--- config.mk ---
export PLATFORM = ihp-sg13g2
export DESIGN_NAME = kbd_event
export DESIGN_NICKNAME = d
export VERILOG_FILES = /design/src/rtl/kbd_event.sv
export SDC_FILE = /design/constraint.sdc
export NUM_CORES = 1
export LEC_CHECK = 0
export BUFFER_PORTS_ARGS = -buffer_cell sg13g2_buf_2
export CORE_UTILIZATION = 40
export CTS_BUF_LIST = sg13g2_buf_4
export CTS_CLUSTER_SIZE = 7
export DETAILED_ROUTE_END_ITERATION = 12
export SETUP_SLACK_MARGIN = 0.02
export SLEW_MARGIN = 20
export SYNTH_ARGS = -nofsm -noshare
export SYNTH_HDL_FRONTEND = slang
export SYNTH_SLANG_ARGS = --single-unit
--- constraint.sdc ---
create_clock -name clk -period 1.65 [get_ports clk]
set_input_delay 0.4125 -clock clk [delete_from_list [all_inputs] [get_ports clk]]
set_output_delay 0.4125 -clock clk [all_outputs]
set_load 0.005 [all_outputs]
--- src/rtl/kbd_event.sv ---
// PS/2 scan-byte decoder: strips E0/F0 prefixes, flags typematic repeats and
// queues {ext, release, repeat, code} events in a small FIFO for the consumer.
module kbd_event #(
    parameter int DEPTH           = 4,
    parameter bit SUPPRESS_REPEAT = 1'b1
) (
    input  logic                       clk,
    input  logic                       rst,
    input  logic                       code_valid,
    input  logic [7:0]                 code_data,
    output logic                       ev_valid,
    input  logic                       ev_ready,
    output logic [7:0]                 ev_code,
    output logic                       ev_ext,
    output logic                       ev_release,
    output logic                       ev_repeat,
    output logic [$clog2(DEPTH):0]     ev_count,
    output logic                       overflow,
    output logic                       proto_err
);

    localparam int AW = $clog2(DEPTH);
    localparam int CW = AW + 1;

    typedef enum logic [1:0] {
        ST_IDLE,
        ST_EXT,
        ST_BRK,
        ST_EXTBRK
    } state_t;

    state_t state_q, state_d;

    logic         proto_err_q, proto_err_d;
    logic         overflow_q, overflow_d;
    logic         lm_valid_q, lm_valid_d;
    logic         lm_ext_q, lm_ext_d;
    logic [7:0]   lm_code_q, lm_code_d;

    logic [10:0]  mem_q [DEPTH];
    logic [10:0]  mem_d [DEPTH];
    logic [AW-1:0] wr_ptr_q, wr_ptr_d;
    logic [AW-1:0] rd_ptr_q, rd_ptr_d;
    logic [CW-1:0] count_q, count_d;

    logic         ev_form;
    logic         form_ext;
    logic         form_rel;
    logic         lm_match;
    logic         is_repeat;
    logic         push_req;
    logic [10:0]  push_entry;
    logic         do_pop;
    logic         can_push;
    logic         do_push;
    logic [10:0]  head;

    // Prefix decoder: only advances on cycles carrying a scan byte.
    always_comb begin
        state_d     = state_q;
        proto_err_d = proto_err_q;
        ev_form     = 1'b0;
        form_ext    = 1'b0;
        form_rel    = 1'b0;
        if (code_valid) begin
            if (code_data == 8'h00 || code_data == 8'hFF) begin
                proto_err_d = 1'b1;
                state_d     = ST_IDLE;
            end else if (code_data == 8'hE0) begin
                case (state_q)
                    ST_IDLE: state_d = ST_EXT;
                    ST_BRK:  state_d = ST_IDLE;
                    default: state_d = state_q;
                endcase
            end else if (code_data == 8'hF0) begin
                case (state_q)
                    ST_IDLE: state_d = ST_BRK;
                    ST_EXT:  state_d = ST_EXTBRK;
                    default: state_d = state_q;
                endcase
            end else begin
                ev_form  = 1'b1;
                form_ext = (state_q == ST_EXT) || (state_q == ST_EXTBRK);
                form_rel = (state_q == ST_BRK) || (state_q == ST_EXTBRK);
                state_d  = ST_IDLE;
            end
        end
    end

    // Last-make tracking decides whether a make is a typematic repeat.
    always_comb begin
        lm_valid_d = lm_valid_q;
        lm_ext_d   = lm_ext_q;
        lm_code_d  = lm_code_q;
        lm_match   = lm_valid_q && (lm_ext_q == form_ext) && (lm_code_q == code_data);
        is_repeat  = 1'b0;
        push_req   = 1'b0;
        if (ev_form) begin
            if (!form_rel) begin
                if (lm_match) begin
                    is_repeat = 1'b1;
                end else begin
                    lm_valid_d = 1'b1;
                    lm_ext_d   = form_ext;
                    lm_code_d  = code_data;
                end
                push_req = !(is_repeat && SUPPRESS_REPEAT);
            end else begin
                if (lm_match) begin
                    lm_valid_d = 1'b0;
                end
                push_req = 1'b1;
            end
        end
        push_entry = {form_ext, form_rel, is_repeat, code_data};
    end

    // A full FIFO still accepts a push when the head leaves in the same cycle.
    always_comb begin
        do_pop     = ev_valid && ev_ready;
        can_push   = (count_q != CW'(DEPTH)) || do_pop;
        do_push    = push_req && can_push;
        overflow_d = overflow_q | (push_req & ~can_push);
        mem_d      = mem_q;
        if (do_push) begin
            mem_d[wr_ptr_q] = push_entry;
        end
        wr_ptr_d = wr_ptr_q + AW'(do_push);
        rd_ptr_d = rd_ptr_q + AW'(do_pop);
        count_d  = count_q + CW'(do_push) - CW'(do_pop);
    end

    always_ff @(posedge clk) begin
        if (rst) begin
            state_q     <= ST_IDLE;
            proto_err_q <= 1'b0;
            overflow_q  <= 1'b0;
            lm_valid_q  <= 1'b0;
            lm_ext_q    <= 1'b0;
            lm_code_q   <= 8'h00;
            wr_ptr_q    <= '0;
            rd_ptr_q    <= '0;
            count_q     <= '0;
        end else begin
            state_q     <= state_d;
            proto_err_q <= proto_err_d;
            overflow_q  <= overflow_d;
            lm_valid_q  <= lm_valid_d;
            lm_ext_q    <= lm_ext_d;
            lm_code_q   <= lm_code_d;
            wr_ptr_q    <= wr_ptr_d;
            rd_ptr_q    <= rd_ptr_d;
            count_q     <= count_d;
        end
    end

    // Storage needs no reset: entries are only visible while counted.
    always_ff @(posedge clk) begin
        mem_q <= mem_d;
    end

    always_comb begin
        head       = mem_q[rd_ptr_q];
        ev_valid   = (count_q != '0);
        ev_code    = ev_valid ? head[7:0] : 8'h00;
        ev_repeat  = ev_valid & head[8];
        ev_release = ev_valid & head[9];
        ev_ext     = ev_valid & head[10];
        ev_count   = count_q;
        overflow   = overflow_q;
        proto_err  = proto_err_q;
    end

endmodule

--- ihp-sg13g2_excerpts/config.mk ---
# From ihp-sg13g2/config.mk (excerpt)
# The design's config.mk overrides what is set with ?=.
export DONT_USE_CELLS += \
sg13g2_lgcp_1 \
sg13g2_sighold \
sg13g2_slgcp_1 \
sg13g2_dfrbp_2
export CORE_MARGIN ?= 17.5
export PLACE_DENSITY ?= 0.65
export MIN_ROUTING_LAYER    ?= Metal2
export MAX_ROUTING_LAYER    ?= Metal5
--- ihp-sg13g2_excerpts/tech.lef ---
# From ihp-sg13g2/lef/sg13g2_tech.lef (excerpt)
LAYER Metal1
  TYPE ROUTING ;
  DIRECTION HORIZONTAL ;
  PITCH 0.42 ;
  WIDTH 0.16 ;
END Metal1
LAYER Metal2
  TYPE ROUTING ;
  DIRECTION VERTICAL ;
  PITCH 0.48 ;
  WIDTH 0.20 ;
END Metal2
LAYER Metal3
  TYPE ROUTING ;
  DIRECTION HORIZONTAL ;
  PITCH 0.42 ;
  WIDTH 0.20 ;
END Metal3
LAYER Metal4
  TYPE ROUTING ;
  DIRECTION VERTICAL ;
  PITCH 0.48 ;
  WIDTH 0.20 ;
END Metal4
LAYER Metal5
  TYPE ROUTING ;
  DIRECTION HORIZONTAL ;
  PITCH 0.42 ;
  WIDTH 0.20 ;
END Metal5
# From ihp-sg13g2/lef/sg13g2_stdcell.lef (excerpt)
SITE CoreSite
  CLASS CORE ;
  SIZE 0.48 BY 3.78 ;
END CoreSite
--- ihp-sg13g2_excerpts/setRC.tcl ---
# From ihp-sg13g2/setRC.tcl (excerpt)
# kohm/um and pF/um, for estimates until the routed wires are extracted.
set_layer_rc -layer Metal2 -resistance 2.53519E-03 -capacitance 1.69121E-04
set_layer_rc -layer Metal3 -resistance 1.54329E-03 -capacitance 1.82832E-04
set_layer_rc -layer Metal4 -resistance 6.31424E-04 -capacitance 1.66454E-04
set_layer_rc -layer Metal5 -resistance 6.84051E-04 -capacitance 8.57431E-05
set_wire_rc -signal -resistance 2.07259E-03 -capacitance 1.73072E-04
set_wire_rc -clock -resistance 2.48603E-03 -capacitance 1.44812E-04
--- ihp-sg13g2_excerpts/cells.lib ---
/* An excerpt, not the whole library; the values are those that the flow read. Cells: for some kinds
   of gate, the type with the most total area after synthesis of the first run. It also covers part
   of the worst setup path after layout of the first run. Delay tables are given for some arcs of
   that path, cut to the rows and columns near its slews and loads. Where several tables fit an
   arc's edges, the slowest sets its delay; tables that set no delay on this path are left out.
   Other cells, attributes and tables are omitted. */
/* ihp-sg13g2/lib/sg13g2_stdcell_typ_1p20V_25C.lib */
library (sg13g2_stdcell_typ_1p20V_25C) {
  delay_model : table_lookup;
  capacitive_load_unit (1,pf);
  leakage_power_unit : "1pW";
  time_unit : "1ns";
  voltage_unit : "1V";
  nom_temperature : 25;
  nom_voltage : 1.2;
  operating_conditions (sg13g2_stdcell_typ_1p20V_25C) {
    process : 1;
    temperature : 25;
    voltage : 1.2;
  }
  lu_table_template (TIMING_DELAY_7x7ds1) {
    variable_1 : input_net_transition;
    variable_2 : total_output_net_capacitance;
  }
  cell (sg13g2_a21oi_1) {
    area : 9.072;
    cell_leakage_power : 114.477;
    pin (Y) {
      direction : "output";
      function : "!((A1*A2)+B1)";
    }
    pin (A1) {
      direction : "input";
      capacitance : 0.00301392;
    }
    pin (A2) {
      direction : "input";
      capacitance : 0.00304949;
    }
    pin (B1) {
      direction : "input";
      capacitance : 0.00287829;
    }
  }
  cell (sg13g2_and2_1) {
    area : 9.072;
    pin (X) {
      direction : "output";
      function : "(A*B)";
      timing () {
        related_pin : "B";
        timing_sense : positive_unate;
        timing_type : combinational;
        cell_fall (TIMING_DELAY_7x7ds1) {
          index_1 ("0.0186, 0.0966");
          index_2 ("0.001, 0.0234");
          values ( \
            "0.0614448, 0.117965", \
            "0.0973659, 0.155017" \
          );
        }
      }
    }
    pin (A) {
      direction : "input";
      capacitance : 0.00254256;
    }
    pin (B) {
      direction : "input";
      capacitance : 0.00253612;
    }
  }
  cell (sg13g2_buf_2) {
    area : 9.072;
    pin (X) {
      direction : "output";
      function : "A";
      timing () {
        related_pin : "A";
        timing_sense : positive_unate;
        timing_type : combinational;
        cell_fall (TIMING_DELAY_7x7ds1) {
          index_1 ("0.0186, 0.0966");
          index_2 ("0.001, 0.0468");
          values ( \
            "0.0610477, 0.122568", \
            "0.0973287, 0.160149" \
          );
        }
      }
    }
    pin (A) {
      direction : "input";
      capacitance : 0.00261926;
    }
  }
  cell (sg13g2_buf_4) {
    area : 14.5152;
    pin (X) {
      direction : "output";
      function : "A";
      timing () {
        related_pin : "A";
        timing_sense : positive_unate;
        timing_type : combinational;
        cell_rise (TIMING_DELAY_7x7ds1) {
          index_1 ("0.0186, 0.0966");
          index_2 ("0.001, 0.0936, 0.156");
          values ( \
            "0.0708627, 0.146472, 0.190494", \
            "0.112562, 0.189354, 0.233147" \
          );
        }
      }
    }
    pin (A) {
      direction : "input";
      capacitance : 0.00370215;
    }
  }
  cell (sg13g2_dfrbpq_1) {
    area : 48.9888;
    cell_leakage_power : 510.516;
    pin (Q) {
      direction : "output";
      function : "IQ";
    }
    pin (CLK) {
      direction : "input";
      capacitance : 0.00276968;
    }
    pin (D) {
      direction : "input";
      capacitance : 0.00141962;
    }
    pin (RESET_B) {
      direction : "input";
      capacitance : 0.00508666;
    }
    ff (IQ,IQN) {
      clear : "RESET_B'";
      clocked_on : "CLK";
      next_state : "D";
    }
  }
  cell (sg13g2_dfrbpq_2) {
    area : 50.8032;
    pin (Q) {
      direction : "output";
      function : "IQ";
      timing () {
        related_pin : "CLK";
        timing_sense : non_unate;
        timing_type : rising_edge;
        cell_rise (TIMING_DELAY_7x7ds1) {
          index_1 ("0.0186, 0.0966, 0.174");
          index_2 ("0.001, 0.0468");
          values ( \
            "0.167479, 0.239245", \
            "0.205028, 0.276785", \
            "0.230715, 0.302456" \
          );
        }
      }
    }
    pin (CLK) {
      direction : "input";
      capacitance : 0.00277906;
    }
    pin (D) {
      direction : "input";
      capacitance : 0.00142328;
    }
    pin (RESET_B) {
      direction : "input";
      capacitance : 0.00513072;
    }
    ff (IQ,IQN) {
      clear : "RESET_B'";
      clocked_on : "CLK";
      next_state : "D";
    }
  }
  cell (sg13g2_mux2_1) {
    area : 18.144;
    cell_leakage_power : 246.339;
    pin (X) {
      direction : "output";
      function : "(!S*A0)+(S*A1)";
    }
    pin (A0) {
      direction : "input";
      capacitance : 0.00278055;
    }
    pin (A1) {
      direction : "input";
      capacitance : 0.00288461;
    }
    pin (S) {
      direction : "input";
      capacitance : 0.00505031;
    }
  }
  cell (sg13g2_mux4_1) {
    area : 38.1024;
    pin (X) {
      direction : "output";
      function : "(A0*(!S0*!S1))+(A1*(S0*!S1))+(A2*(!S0*S1))+(A3*(S0*S1))";
      timing () {
        related_pin : "S0";
        timing_sense : negative_unate;
        timing_type : combinational;
        when : "(A2 * !A3 * S1)";
        cell_fall (TIMING_DELAY_7x7ds1) {
          index_1 ("0.0186, 0.0966");
          index_2 ("0.001, 0.0234");
          values ( \
            "0.194835, 0.275779", \
            "0.234428, 0.315231" \
          );
        }
      }
    }
    pin (A0) {
      direction : "input";
      capacitance : 0.0027824;
    }
    pin (A1) {
      direction : "input";
      capacitance : 0.00275974;
    }
    pin (A2) {
      direction : "input";
      capacitance : 0.00278105;
    }
    pin (A3) {
      direction : "input";
      capacitance : 0.00284281;
    }
    pin (S0) {
      direction : "input";
      capacitance : 0.00824878;
    }
    pin (S1) {
      direction : "input";
      capacitance : 0.00501805;
    }
  }
  cell (sg13g2_xnor2_1) {
    area : 14.5152;
    cell_leakage_power : 194.767;
    pin (Y) {
      direction : "output";
      function : "!(A^B)";
    }
    pin (A) {
      direction : "input";
      capacitance : 0.00562179;
    }
    pin (B) {
      direction : "input";
      capacitance : 0.00508831;
    }
  }
}
The excerpt's cells in the synthesized netlist of the first run
{"lib_cell": "dfrbpq_1", "n": 65, "total_area_um2": 3184.3}
{"lib_cell": "mux2_1", "n": 39, "total_area_um2": 707.6}
{"lib_cell": "mux4_1", "n": 11, "total_area_um2": 419.1}
{"lib_cell": "a21oi_1", "n": 18, "total_area_um2": 163.3}
{"lib_cell": "xnor2_1", "n": 10, "total_area_um2": 145.2}
{"lib_cell": "and2_1", "n": 12, "total_area_um2": 108.9}
{"lib_cell": "buf_4", "n": 4, "total_area_um2": 58.1}
{"lib_cell": "buf_2", "n": 1, "total_area_um2": 9.1}
{"lib_cell": "types not in the excerpt (29)", "n": 109, "total_area_um2": 1132.1}
{"lib_cell": "all cells", "n": 269, "total_area_um2": 5927.6}

Worst setup path after layout of the first run, arc by arc
With extracted wires. A load is pins plus wire; the timer also models wire resistance, so a delay can differ from the table's value at that load.
{"block": "layout_launch", "path_kind": "register to output", "launch_clock_arrival_ns": 0.2829}
{"lib_cell": "dfrbpq_2", "arc": "CLK to Q", "edges": "rise to rise", "input_wire_delay_ns": 0.0000, "input_transition_ns": 0.0413, "fanout": 5, "load_cap_pF": 0.0392, "arc_delay_ns": 0.2379}
{"lib_cell": "buf_4", "arc": "A to X", "edges": "rise to rise", "input_wire_delay_ns": 0.0005, "input_transition_ns": 0.0895, "fanout": 5, "load_cap_pF": 0.0612, "arc_delay_ns": 0.1579}
{"lib_cell": "mux4_1", "arc": "S0 to X", "edges": "rise to fall", "input_wire_delay_ns": 0.0002, "input_transition_ns": 0.0768, "fanout": 1, "load_cap_pF": 0.0076, "arc_delay_ns": 0.2484}
{"lib_cell": "and2_1", "arc": "B to X", "edges": "fall to fall", "input_wire_delay_ns": 0.0001, "input_transition_ns": 0.0509, "fanout": 1, "load_cap_pF": 0.0034, "arc_delay_ns": 0.0824}
{"lib_cell": "buf_2", "arc": "A to X", "edges": "fall to fall", "input_wire_delay_ns": 0.0000, "input_transition_ns": 0.0236, "fanout": 1, "load_cap_pF": 0.0072, "arc_delay_ns": 0.0716}
{"block": "layout_capture", "arrival_ns": 1.0821, "t_required_ns": 1.2375, "slack_ns": 0.1554}

==> impl_metrics.json, run 1 <==
{
  "min_path_cells": 1,
  "tightest_slew_ns": 0.290,
  "crit_chain": "buf_4 -> mux4_1 -> and2_1 -> buf_2",
  "max-slew-margin-rel_pct": 88.5,
  "pwr-share-clk_pct": 20.6,
  "synth-xor-area-share_pct": 2.94,
  "max-vdd-ir-drop_mv": 7.30,
  "final_area_sq_um": 7270,
  "synth.avg_cell_area_sq_um": 22.0,
  "clk_pin_slew_ns": 0.04,
  "diodes": 0,
  "postSynthCellCount": 269,
  "cts_tree": "built",
  "synth_compound_area_share_pct": 4.53,
  "cpPeakStageDelay_ns": 0.25,
  "drc_errors": 0,
  "cts_inserted_buffers": 17,
  "root_buffer": "buf_4",
  "combPwrFrac_pct": 12.5,
  "pwr-share-seq_pct": 66.9,
  "wire_per_inst_um": 22.2,
  "hp-class": "flop to flop",
  "synth_comb_area_leader": "multiplexers",
  "ys_seq_area_share_pct": 53.7,
  "mappedNetlistArea_sq_um": 5930,
  "outcome": "finished with violations",
  "power_mw": 3.89,
  "setup_slack_ns": 0.155,
  "failed_checks": "fanout limit",
  "switching_share_pct": 17.4,
  "power_switching_mw": 0.676,
  "timing.rr.end": "ev_count[0]$_SDFF_PP0_",
  "start_util_pct": 41.7,
  "crit_type": "flop to primary output",
  "power.internal_mw": 3.21,
  "placedInstanceArea_sq_um": 6920,
  "max_freq_mhz": 669,
  "die_area_sq_um": 24600,
  "cp-startpoint": "rd_ptr_q[0]$_SDFF_PP0_",
  "power_density_nw_per_um2": 535,
  "cts.sinks": 65,
  "ys_types": 37,
  "dp_hpwl_um": 7460,
  "post-route-min-period_ns": 1.49,
  "antenna_left": 0,
  "grt_pass1_vias": 2511,
  "drv_fanout": 1,
  "critPathArrivalTime_ns": 1.08,
  "fin_crit_sh_pct": 90.6,
  "cp-end-kind": "primary output",
  "pin_count": 29,
  "synth-seq-cells": 65,
  "synthMuxAreaShare_pct": 19.7,
  "reg2reg_slack_ns": 0.27,
  "crit_slowest_cell": "mux4_1",
  "slew_violations": 0,
  "reg2reg_depth": 8,
  "final_util_pct": 51.1,
  "r2r_start": "state_q[0]$_SDFFE_PP0P_",
  "place_ws_ns": -0.0618,
  "routabilityCongestion": 0.463,
  "hold_start": "mem_q[8]$_DFFE_PP_",
  "row_count": 31,
  "antenna_found_initial": 0,
  "drt_iter0_markers": 84,
  "setup_viol": 0,
  "nWellTaps": 0,
  "fin_setup_tns_ns": 0,
  "fp.dieH_um": 157,
  "synth-warning-count": 1,
  "vias": 2282,
  "die_x_um": 157,
  "hold_viol_final": 0,
  "vias_per_cell": 5.31,
  "cap_violations": 0,
  "syn_to_final_growth_pct": 22.6,
  "core_area_sq_um": 14200,
  "rsz0062_at_grt": "false",
  "skew_ns": 0.00743,
  "firstDrtPassIters": 4,
  "grt_max_degree": 17,
  "synth-simple-area-share_pct": 14.7,
  "path_max_fanout": 5,
  "layout-drive-gt1-share_pct": 17.4,
  "clock_latency_ns": 0.29,
  "p_leak_nw": 471,
  "gr-total-overflow": 0,
  "required_ns": 1.24,
  "cts_buffer_depth": 2,
  "grt_use_total_pct": 5.70,
  "finalNetCount": 429,
  "cts_max_level": 4,
  "wl_um": 9530,
  "grt_pass1_wl_um": 15500,
  "worst_setup_path_start_kind": "flop",
  "io_buffers": 28,
  "min_to": "mem_q[8]$_DFFE_PP_"
}
==> final cells by class <==
cell class	count	area [sq um]
clock inverters	15	81.6
inverters	7	38.1
tie cells	65	472
flip-flops and latches	65	3190
multi-input cells	180	2480
clock buffers	17	247
fillers	807	6960
repair buffers	81	758
==> worst max-delay path, delay by kind of cell, from the launching register on <==
kind                   cells  cell delay (ns)
muxes                      1             0.25
and+or+nand+nor            1             0.08
DFF                        1             0.24
buffers and inverters      2             0.23
==> per-stage QoR <==
step                      hold WS, ns  std cells
after floorplan                 0.254        333
after global placement          0.266        398
after detailed placement        0.269        398
after CTS                       0.270        430
after global routing            0.251        430
final                           0.278        430
==> cells in the final DEF (no fill, tap or decap), drive strengths merged <==
| cell type | count |
|---|---|
| a21o | 2 |
| a21oi | 18 |
| a221oi | 1 |
| a22oi | 1 |
| and2 | 12 |
| and3 | 2 |
| and4 | 1 |
| buf | 98 |
| dfrbpq | 65 |
| inv | 22 |
| mux2 | 41 |
| mux4 | 11 |
| nand2 | 15 |
| nand2b | 13 |
| nand3 | 7 |
| nand3b | 2 |
| nand4 | 2 |
| nor2 | 11 |
| nor2b | 5 |
| nor3 | 5 |
| nor4 | 7 |
| o21ai | 6 |
| or3 | 2 |
| or4 | 4 |
| tiehi | 65 |
| xnor2 | 10 |
| xor2 | 2 |
==> sequential cells by signal, indices dropped and copies added (netlist names) <==
name	count
proto_err	1
lm_valid_q	1
rd_ptr_q	2
lm_code_q	8
state_q	2
ev_count	3
mem_q	44
wr_ptr_q	2
lm_ext_q	1
overflow	1
==> cells in the mapped netlist (all sizes together) <==
cell type	n	area [sq um]
and2	12	109
xor2	2	29.0
nor3	5	59.9
or3	2	25.4
nand2	15	109
nand4	2	21.8
and4	1	14.5
nand3	7	63.5
buf	16	218
mux4	11	419
nor4	7	109
nand3b	2	25.4
and3	2	25.4
xnor2	10	145
a21o	2	25.4
a221oi	1	14.5
a22oi	1	10.8
tiehi	1	7.26
nor2	11	79.8
a21oi	18	163
dfrbpq	65	3180
o21ai	6	54.4
or4	4	59.9
inv	7	38.1
nand2b	13	123
mux2	41	748
nor2b	5	45.4
==> power by group through the flow <==
stage / Clock (mW) / Combinational (mW) / Sequential [mW]
3_3_place_gp: 0 / 0.479 / 2.62
3_5_place_dp: 0 / 0.486 / 2.63
6_report: 0.800 / 0.486 / 2.60
2_1_floorplan: 0 / 0.370 / 2.59
5_1_grt: 0.893 / 0.538 / 2.62
4_1_cts: 0.822 / 0.489 / 2.60
==> how the worst max path moves through the flow <==
stage | cells past startpoint | slack (ns) | endpoint
after floorplan | 9 | 0.09 | mem_q[26]$_DFFE_PP_
after global placement | 9 | -0.06 | mem_q[17]$_DFFE_PP_
after detailed placement | 9 | -0.06 | mem_q[14]$_DFFE_PP_
after CTS | 4 | 0.02 | ev_code[0]
after global routing | 4 | 0.03 | ev_code[1]
final | 4 | 0.16 | ev_code[5]
==> layer usage <==
layer   up-vias  track usage [%]  wire (um)
Metal5        -                0          0
Metal4        0                0         94
Metal3       17             9.91       4510
Metal2     1000             13.2       4920
Metal1     1265                -          -
==> timing repair <==
action	in CTS	in global routing
setup endpoints to repair	0	12
hold buffers	0	0
setup buffers	0	0
endpoints found under the hold margin	0	0
resized for setup	0	6
==> kinds of logic (layout without fill, tap and decap cells) <==
family | count (synthesis) | count (layout)
AO/OA/AOI/OAI | 28 | 28
buffers and inverters | 23 | 120
flip-flops | 65 | 65
multiplexers | 52 | 52
AND/OR/NAND/NOR | 88 | 88
other | 1 | 65
XOR/XNOR | 12 | 12
(Power assumes the default switching activity.)
==> inputs of run 2 (changes only) <==
==> constraint.sdc (replaced) <==
create_clock -name clk -period 1.65 [get_ports clk]
set_input_delay 0.33 -clock clk [delete_from_list [all_inputs] [get_ports clk]]
set_output_delay 0.33 -clock clk [all_outputs]
set_load 0.005 [all_outputs]
==> impl_metrics.json, run 2 (synthesis results as in run 1) <==
{
  "max-vdd-ir-drop_mv": 4.79,
  "cap_violations": 0,
  "gr-total-overflow": 0,
  "placedInstanceArea_sq_um": 6750,
  "antenna_left": 0,
  "row_count": 31,
  "cts_buffer_depth": 2,
  "critPathArrivalTime_ns": 1.17,
  "grt_pass1_wl_um": 15900,
  "rsz0062_at_grt": "false",
  "post-route-min-period_ns": 1.50,
  "max-slew-margin-rel_pct": 89.7,
  "cts_max_level": 4,
  "final_cell_mix": "tiehi (65), dfrbpq_1 (64), mux2_1 (39)",
  "start_util_pct": 41.7,
  "final_common_cell": "tiehi",
  "p_leak_nw": 481,
  "drc_errors": 0,
  "failed_checks": "fanout limit",
  "routabilityCongestion": 0.463,
  "vias": 2222,
  "grt_max_degree": 17,
  "tightest_slew_ns": 0.258,
  "vias_per_cell": 5.42,
  "crit_type": "flop to primary output",
  "pin_count": 29,
  "clock_latency_ns": 0.29,
  "cp-end-kind": "primary output",
  "path_max_fanout": 8,
  "cts_inserted_buffers": 17,
  "largest_reg_flops": 44,
  "place_ws_ns": 0.00624,
  "max_freq_mhz": 668,
  "die_x_um": 157,
  "slew_violations": 0,
  "drv_fanout": 1,
  "regMostFlops": "mem_q",
  "firstDrtPassIters": 4,
  "layout-drive-gt1-share_pct": 16.6,
  "syn_to_final_growth_pct": 19.5,
  "antenna_found_initial": 0,
  "cts_hold_buf": 0,
  "wl_metal4_um": 89,
  "worst_setup_path_start_kind": "flop",
  "metal2_length_um": 5470,
  "io_buffers": 28,
  "power_density_nw_per_um2": 550,
  "root_buffer": "buf_4",
  "fin_crit_sh_pct": 90.7,
  "wl_metal3_um": 4370,
  "hold_viol_final": 0,
  "wl_um": 9930,
  "fp.dieH_um": 157,
  "drt_iter0_markers": 134,
  "skew_ns": 0.00633,
  "setup_slack_ns": 0.153,
  "dp_hpwl_um": 7420,
  "grt_pass1_vias": 2406,
  "cts_tree": "built",
  "outcome": "finished with violations",
  "wire_per_inst_um": 24.2,
  "fin_setup_tns_ns": 0,
  "finalNetCount": 409,
  "clk_pin_slew_ns": 0.05,
  "hp-class": "input pin to flop",
  "setup_viol": 0,
  "final_area_sq_um": 7080,
  "final_util_pct": 49.8,
  "die_area_sq_um": 24600,
  "nWellTaps": 0,
  "cts.sinks": 65,
  "required_ns": 1.32,
  "grt_use_total_pct": 5.94,
  "core_area_sq_um": 14200,
  "diodes": 0
}
==> run 2: cell types whose count changed in the layout (fill, tap and decap cells not counted), sizes merged <==
cell,previous run,this run
buf,98,78
==> run 2: layout make-up <==
class	instances	area (sq um)
Clock buffer	17	247
Clock inverter	15	81.6
Fill cell	809	7150
Inverter	7	38.1
Multi-Input combinational cell	180	2480
Sequential cell	65	3190
Tie cell	65	472
Timing Repair Buffer	61	577
==> run 2: power by group <==
part	switching, mW	internal, mW	total [mW]
registers	0.106	2.50	2.60
clock network	0.413	0.402	0.816
logic	0.175	0.299	0.474
==> run 2: metrics by stage <==
step,std cells,power (mW),hold WS [ns]
2_1_floorplan,333,2.96,0.254
4_1_cts,410,3.93,0.204
5_1_grt,410,4.07,0.190
3_5_place_dp,378,3.11,0.268
6_report,410,3.89,0.220
3_3_place_gp,378,3.09,0.267
==> run 2: routing by layer <==
layer | up-vias | track usage (%) | part of all wire [%]
Metal5 | - | 0 | 0
Metal4 | 0 | 0 | 0.90
Metal3 | 27 | 9.36 | 44
Metal2 | 964 | 15.0 | 55
Metal1 | 1231 | - | -
==> run 2: path summary, 6_finish.rpt <==
path / from / to / slack (ns) / depth (start not counted)
max reg2reg: state_q[0]$_SDFFE_PP0P_ / ev_count[0]$_SDFF_PP0_ / 0.26 / 7
min: rst / ev_count[2]$_SDFF_PP0_ / 0.22 / 2
max: ev_count[2]$_SDFF_PP0_ / ev_code[3] / 0.15 / 4
min reg2reg: mem_q[41]$_DFFE_PP_ / mem_q[41]$_DFFE_PP_ / 0.28 / 1
==> run 2: repair_timing <==
| action | CTS | global route |
|---|---|---|
| setup buffers | 0 | 0 |
| gates resized for setup | 0 | 2 |
| setup endpoints to repair | 0 | 11 |
==> run 2: worst max-delay path, cell delays in order (launching register included) <==
cell and delay [ns]:
dfrbpq_1 0.24, or3_2 0.29, buf_1 0.16, and2_1 0.10
buf_2 0.08
==> inputs of run 3 (changes only) <==
--- a/config.mk
+++ b/config.mk
@@ -10,6 +10,7 @@
 export CTS_BUF_LIST = sg13g2_buf_4
 export CTS_CLUSTER_SIZE = 7
 export DETAILED_ROUTE_END_ITERATION = 12
+export REMOVE_ABC_BUFFERS = 1
 export SETUP_SLACK_MARGIN = 0.02
 export SLEW_MARGIN = 20
 export SYNTH_ARGS = -nofsm -noshare
==> impl_metrics.json, run 3 (synthesis results as in run 1) <==
{
  "outcome": "finished with violations",
  "failed_checks": "fanout limit",
  "placed_cells": 378,
  "wl_um": 9620,
  "cts_max_level": 4,
  "vias": 2205,
  "worst_setup_path_start_kind": "flop",
  "cpPeakStageDelay_ns": 0.33,
  "firstDrtPassIters": 4,
  "cts_inserted_buffers": 17,
  "critPathArrivalTime_ns": 1.16,
  "pwr-share-clk_pct": 20.7,
  "power.internal_mw": 3.20,
  "fp.dieH_um": 157,
  "rsz0062_at_grt": "false",
  "drt_iter0_markers": 143,
  "max-vdd-ir-drop_mv": 5.66,
  "finalNetCount": 409,
  "power_mw": 3.88,
  "cts_buffer_depth": 2,
  "max_freq_mhz": 672,
  "power_switching_mw": 0.678,
  "final_cell_mix": "dfrbpq_1 (65), tiehi (65), mux2_1 (39)",
  "syn_to_final_growth_pct": 19.6,
  "cp_top_family": "flip-flops",
  "whs_ns": 0.248,
  "cts_resized": 0,
  "row_count": 31,
  "fill_cells": 819,
  "cts.sinks": 65,
  "die_x_um": 157,
  "cp.buffers_inverters": 2,
  "regMostFlops": "mem_q",
  "path_max_fanout": 7,
  "crit_slowest_cell": "dfrbpq_1",
  "routabilityCongestion": 0.464,
  "setup_viol": 0,
  "p_leak_nw": 480,
  "antenna_found_initial": 0,
  "die_area_sq_um": 24600,
  "layout-drive-gt1-share_pct": 16.6,
  "tightest_slew_ns": 0.270,
  "gr-total-overflow": 0,
  "required_ns": 1.32,
  "combPwrFrac_pct": 12.3,
  "clk_pin_slew_ns": 0.04,
  "drc_errors": 0,
  "cts_tree": "built",
  "grt_pass1_wl_um": 15100,
  "fin_crit_sh_pct": 90.2,
  "cap_violations": 0,
  "nWellTaps": 0,
  "power_density_nw_per_um2": 547,
  "start_util_pct": 41.7,
  "crit_top_cell": "buf_2",
  "cts_hold_buf": 0,
  "seq_area_sq_um": 3180,
  "hold_viol_final": 0,
  "crit_type": "flop to primary output",
  "wire_per_inst_um": 23.5,
  "final_util_pct": 49.8,
  "vias_per_cell": 5.38,
  "multi_input_area_sq_um": 2480,
  "drv_fanout": 1,
  "dp_hpwl_um": 7180,
  "pwr-share-seq_pct": 67.0,
  "diodes": 0,
  "fin_cells": 410,
  "hp-class": "input pin to flop",
  "max-slew-margin-rel_pct": 89.2,
  "fin_setup_tns_ns": 0,
  "core_area_sq_um": 14200,
  "pin_count": 29,
  "largest_reg_flops": 44,
  "root_buffer": "buf_4",
  "cp-end-kind": "primary output",
  "crit_chain": "buf_2 -> mux4_1 -> and2_1 -> buf_2",
  "grt_max_degree": 17,
  "grt_pass1_vias": 2383,
  "cts_setup_buffers": 0,
  "skew_ns": 0.00442,
  "clock_latency_ns": 0.28,
  "antenna_left": 0,
  "switching_share_pct": 17.5,
  "post-route-min-period_ns": 1.49,
  "io_buffers": 28,
  "slew_violations": 0,
  "grt_use_total_pct": 5.71
}
-- run 3: changes by cell type in the layout (fill, tap and decap cells not counted) --
cell,delta
dfrbpq_1,+1
dfrbpq_2,-1
buf_4,+1
buf_1,-1
-- run 3: routing by layer --
| layer | wire length (um) | share of wire, % | GRT usage (%) |
|---|---|---|---|
| Metal5 | 0 | 0 | 0 |
| Metal4 | 67 | 0.70 | 0 |
| Metal3 | 4350 | 45 | 9.43 |
| Metal2 | 5200 | 54 | 13.9 |
-- run 3: worst paths after layout --
check | slack (ns) | depth (start not counted) | to | from
worst max-delay path | 0.16 | 4 | ev_code[3] | rd_ptr_q[1]$_SDFF_PP0_
worst min-delay path | 0.25 | 2 | lm_code_q[1]$_SDFFE_PP0P_ | rst
worst max register to register | 0.27 | 7 | mem_q[21]$_DFFE_PP_ | state_q[0]$_SDFFE_PP0P_
worst min register to register | 0.28 | 1 | mem_q[41]$_DFFE_PP_ | mem_q[41]$_DFFE_PP_
-- run 3: layout make-up --
type / count / area share [%]
flip-flops and latches: 65 / 44.9
multi-input cells: 180 / 35.0
clock inverters: 15 / 1.15
inverters: 7 / 0.537
clock buffers: 17 / 3.48
tie cells: 65 / 6.65
repair buffers: 61 / 8.24
-- run 3: through the flow --
stage                     setup slack (ns)  cell area [sq um]
after floorplan                     0.0866               6170
after global placement              0.0385               6760
after detailed placement            0.0274               6760
after CTS                           0.0614               7090
after global routing                0.0337               7090
final                                0.162               7090
-- run 3: power groups by stage --
stage / logic, mW / clock network (mW) / registers (mW)
after global routing: 0.524 / 0.902 / 2.62
after global placement: 0.469 / 0 / 2.62
after detailed placement: 0.477 / 0 / 2.63
after floorplan: 0.331 / 0 / 2.60
final: 0.477 / 0.803 / 2.60
after CTS: 0.481 / 0.828 / 2.60
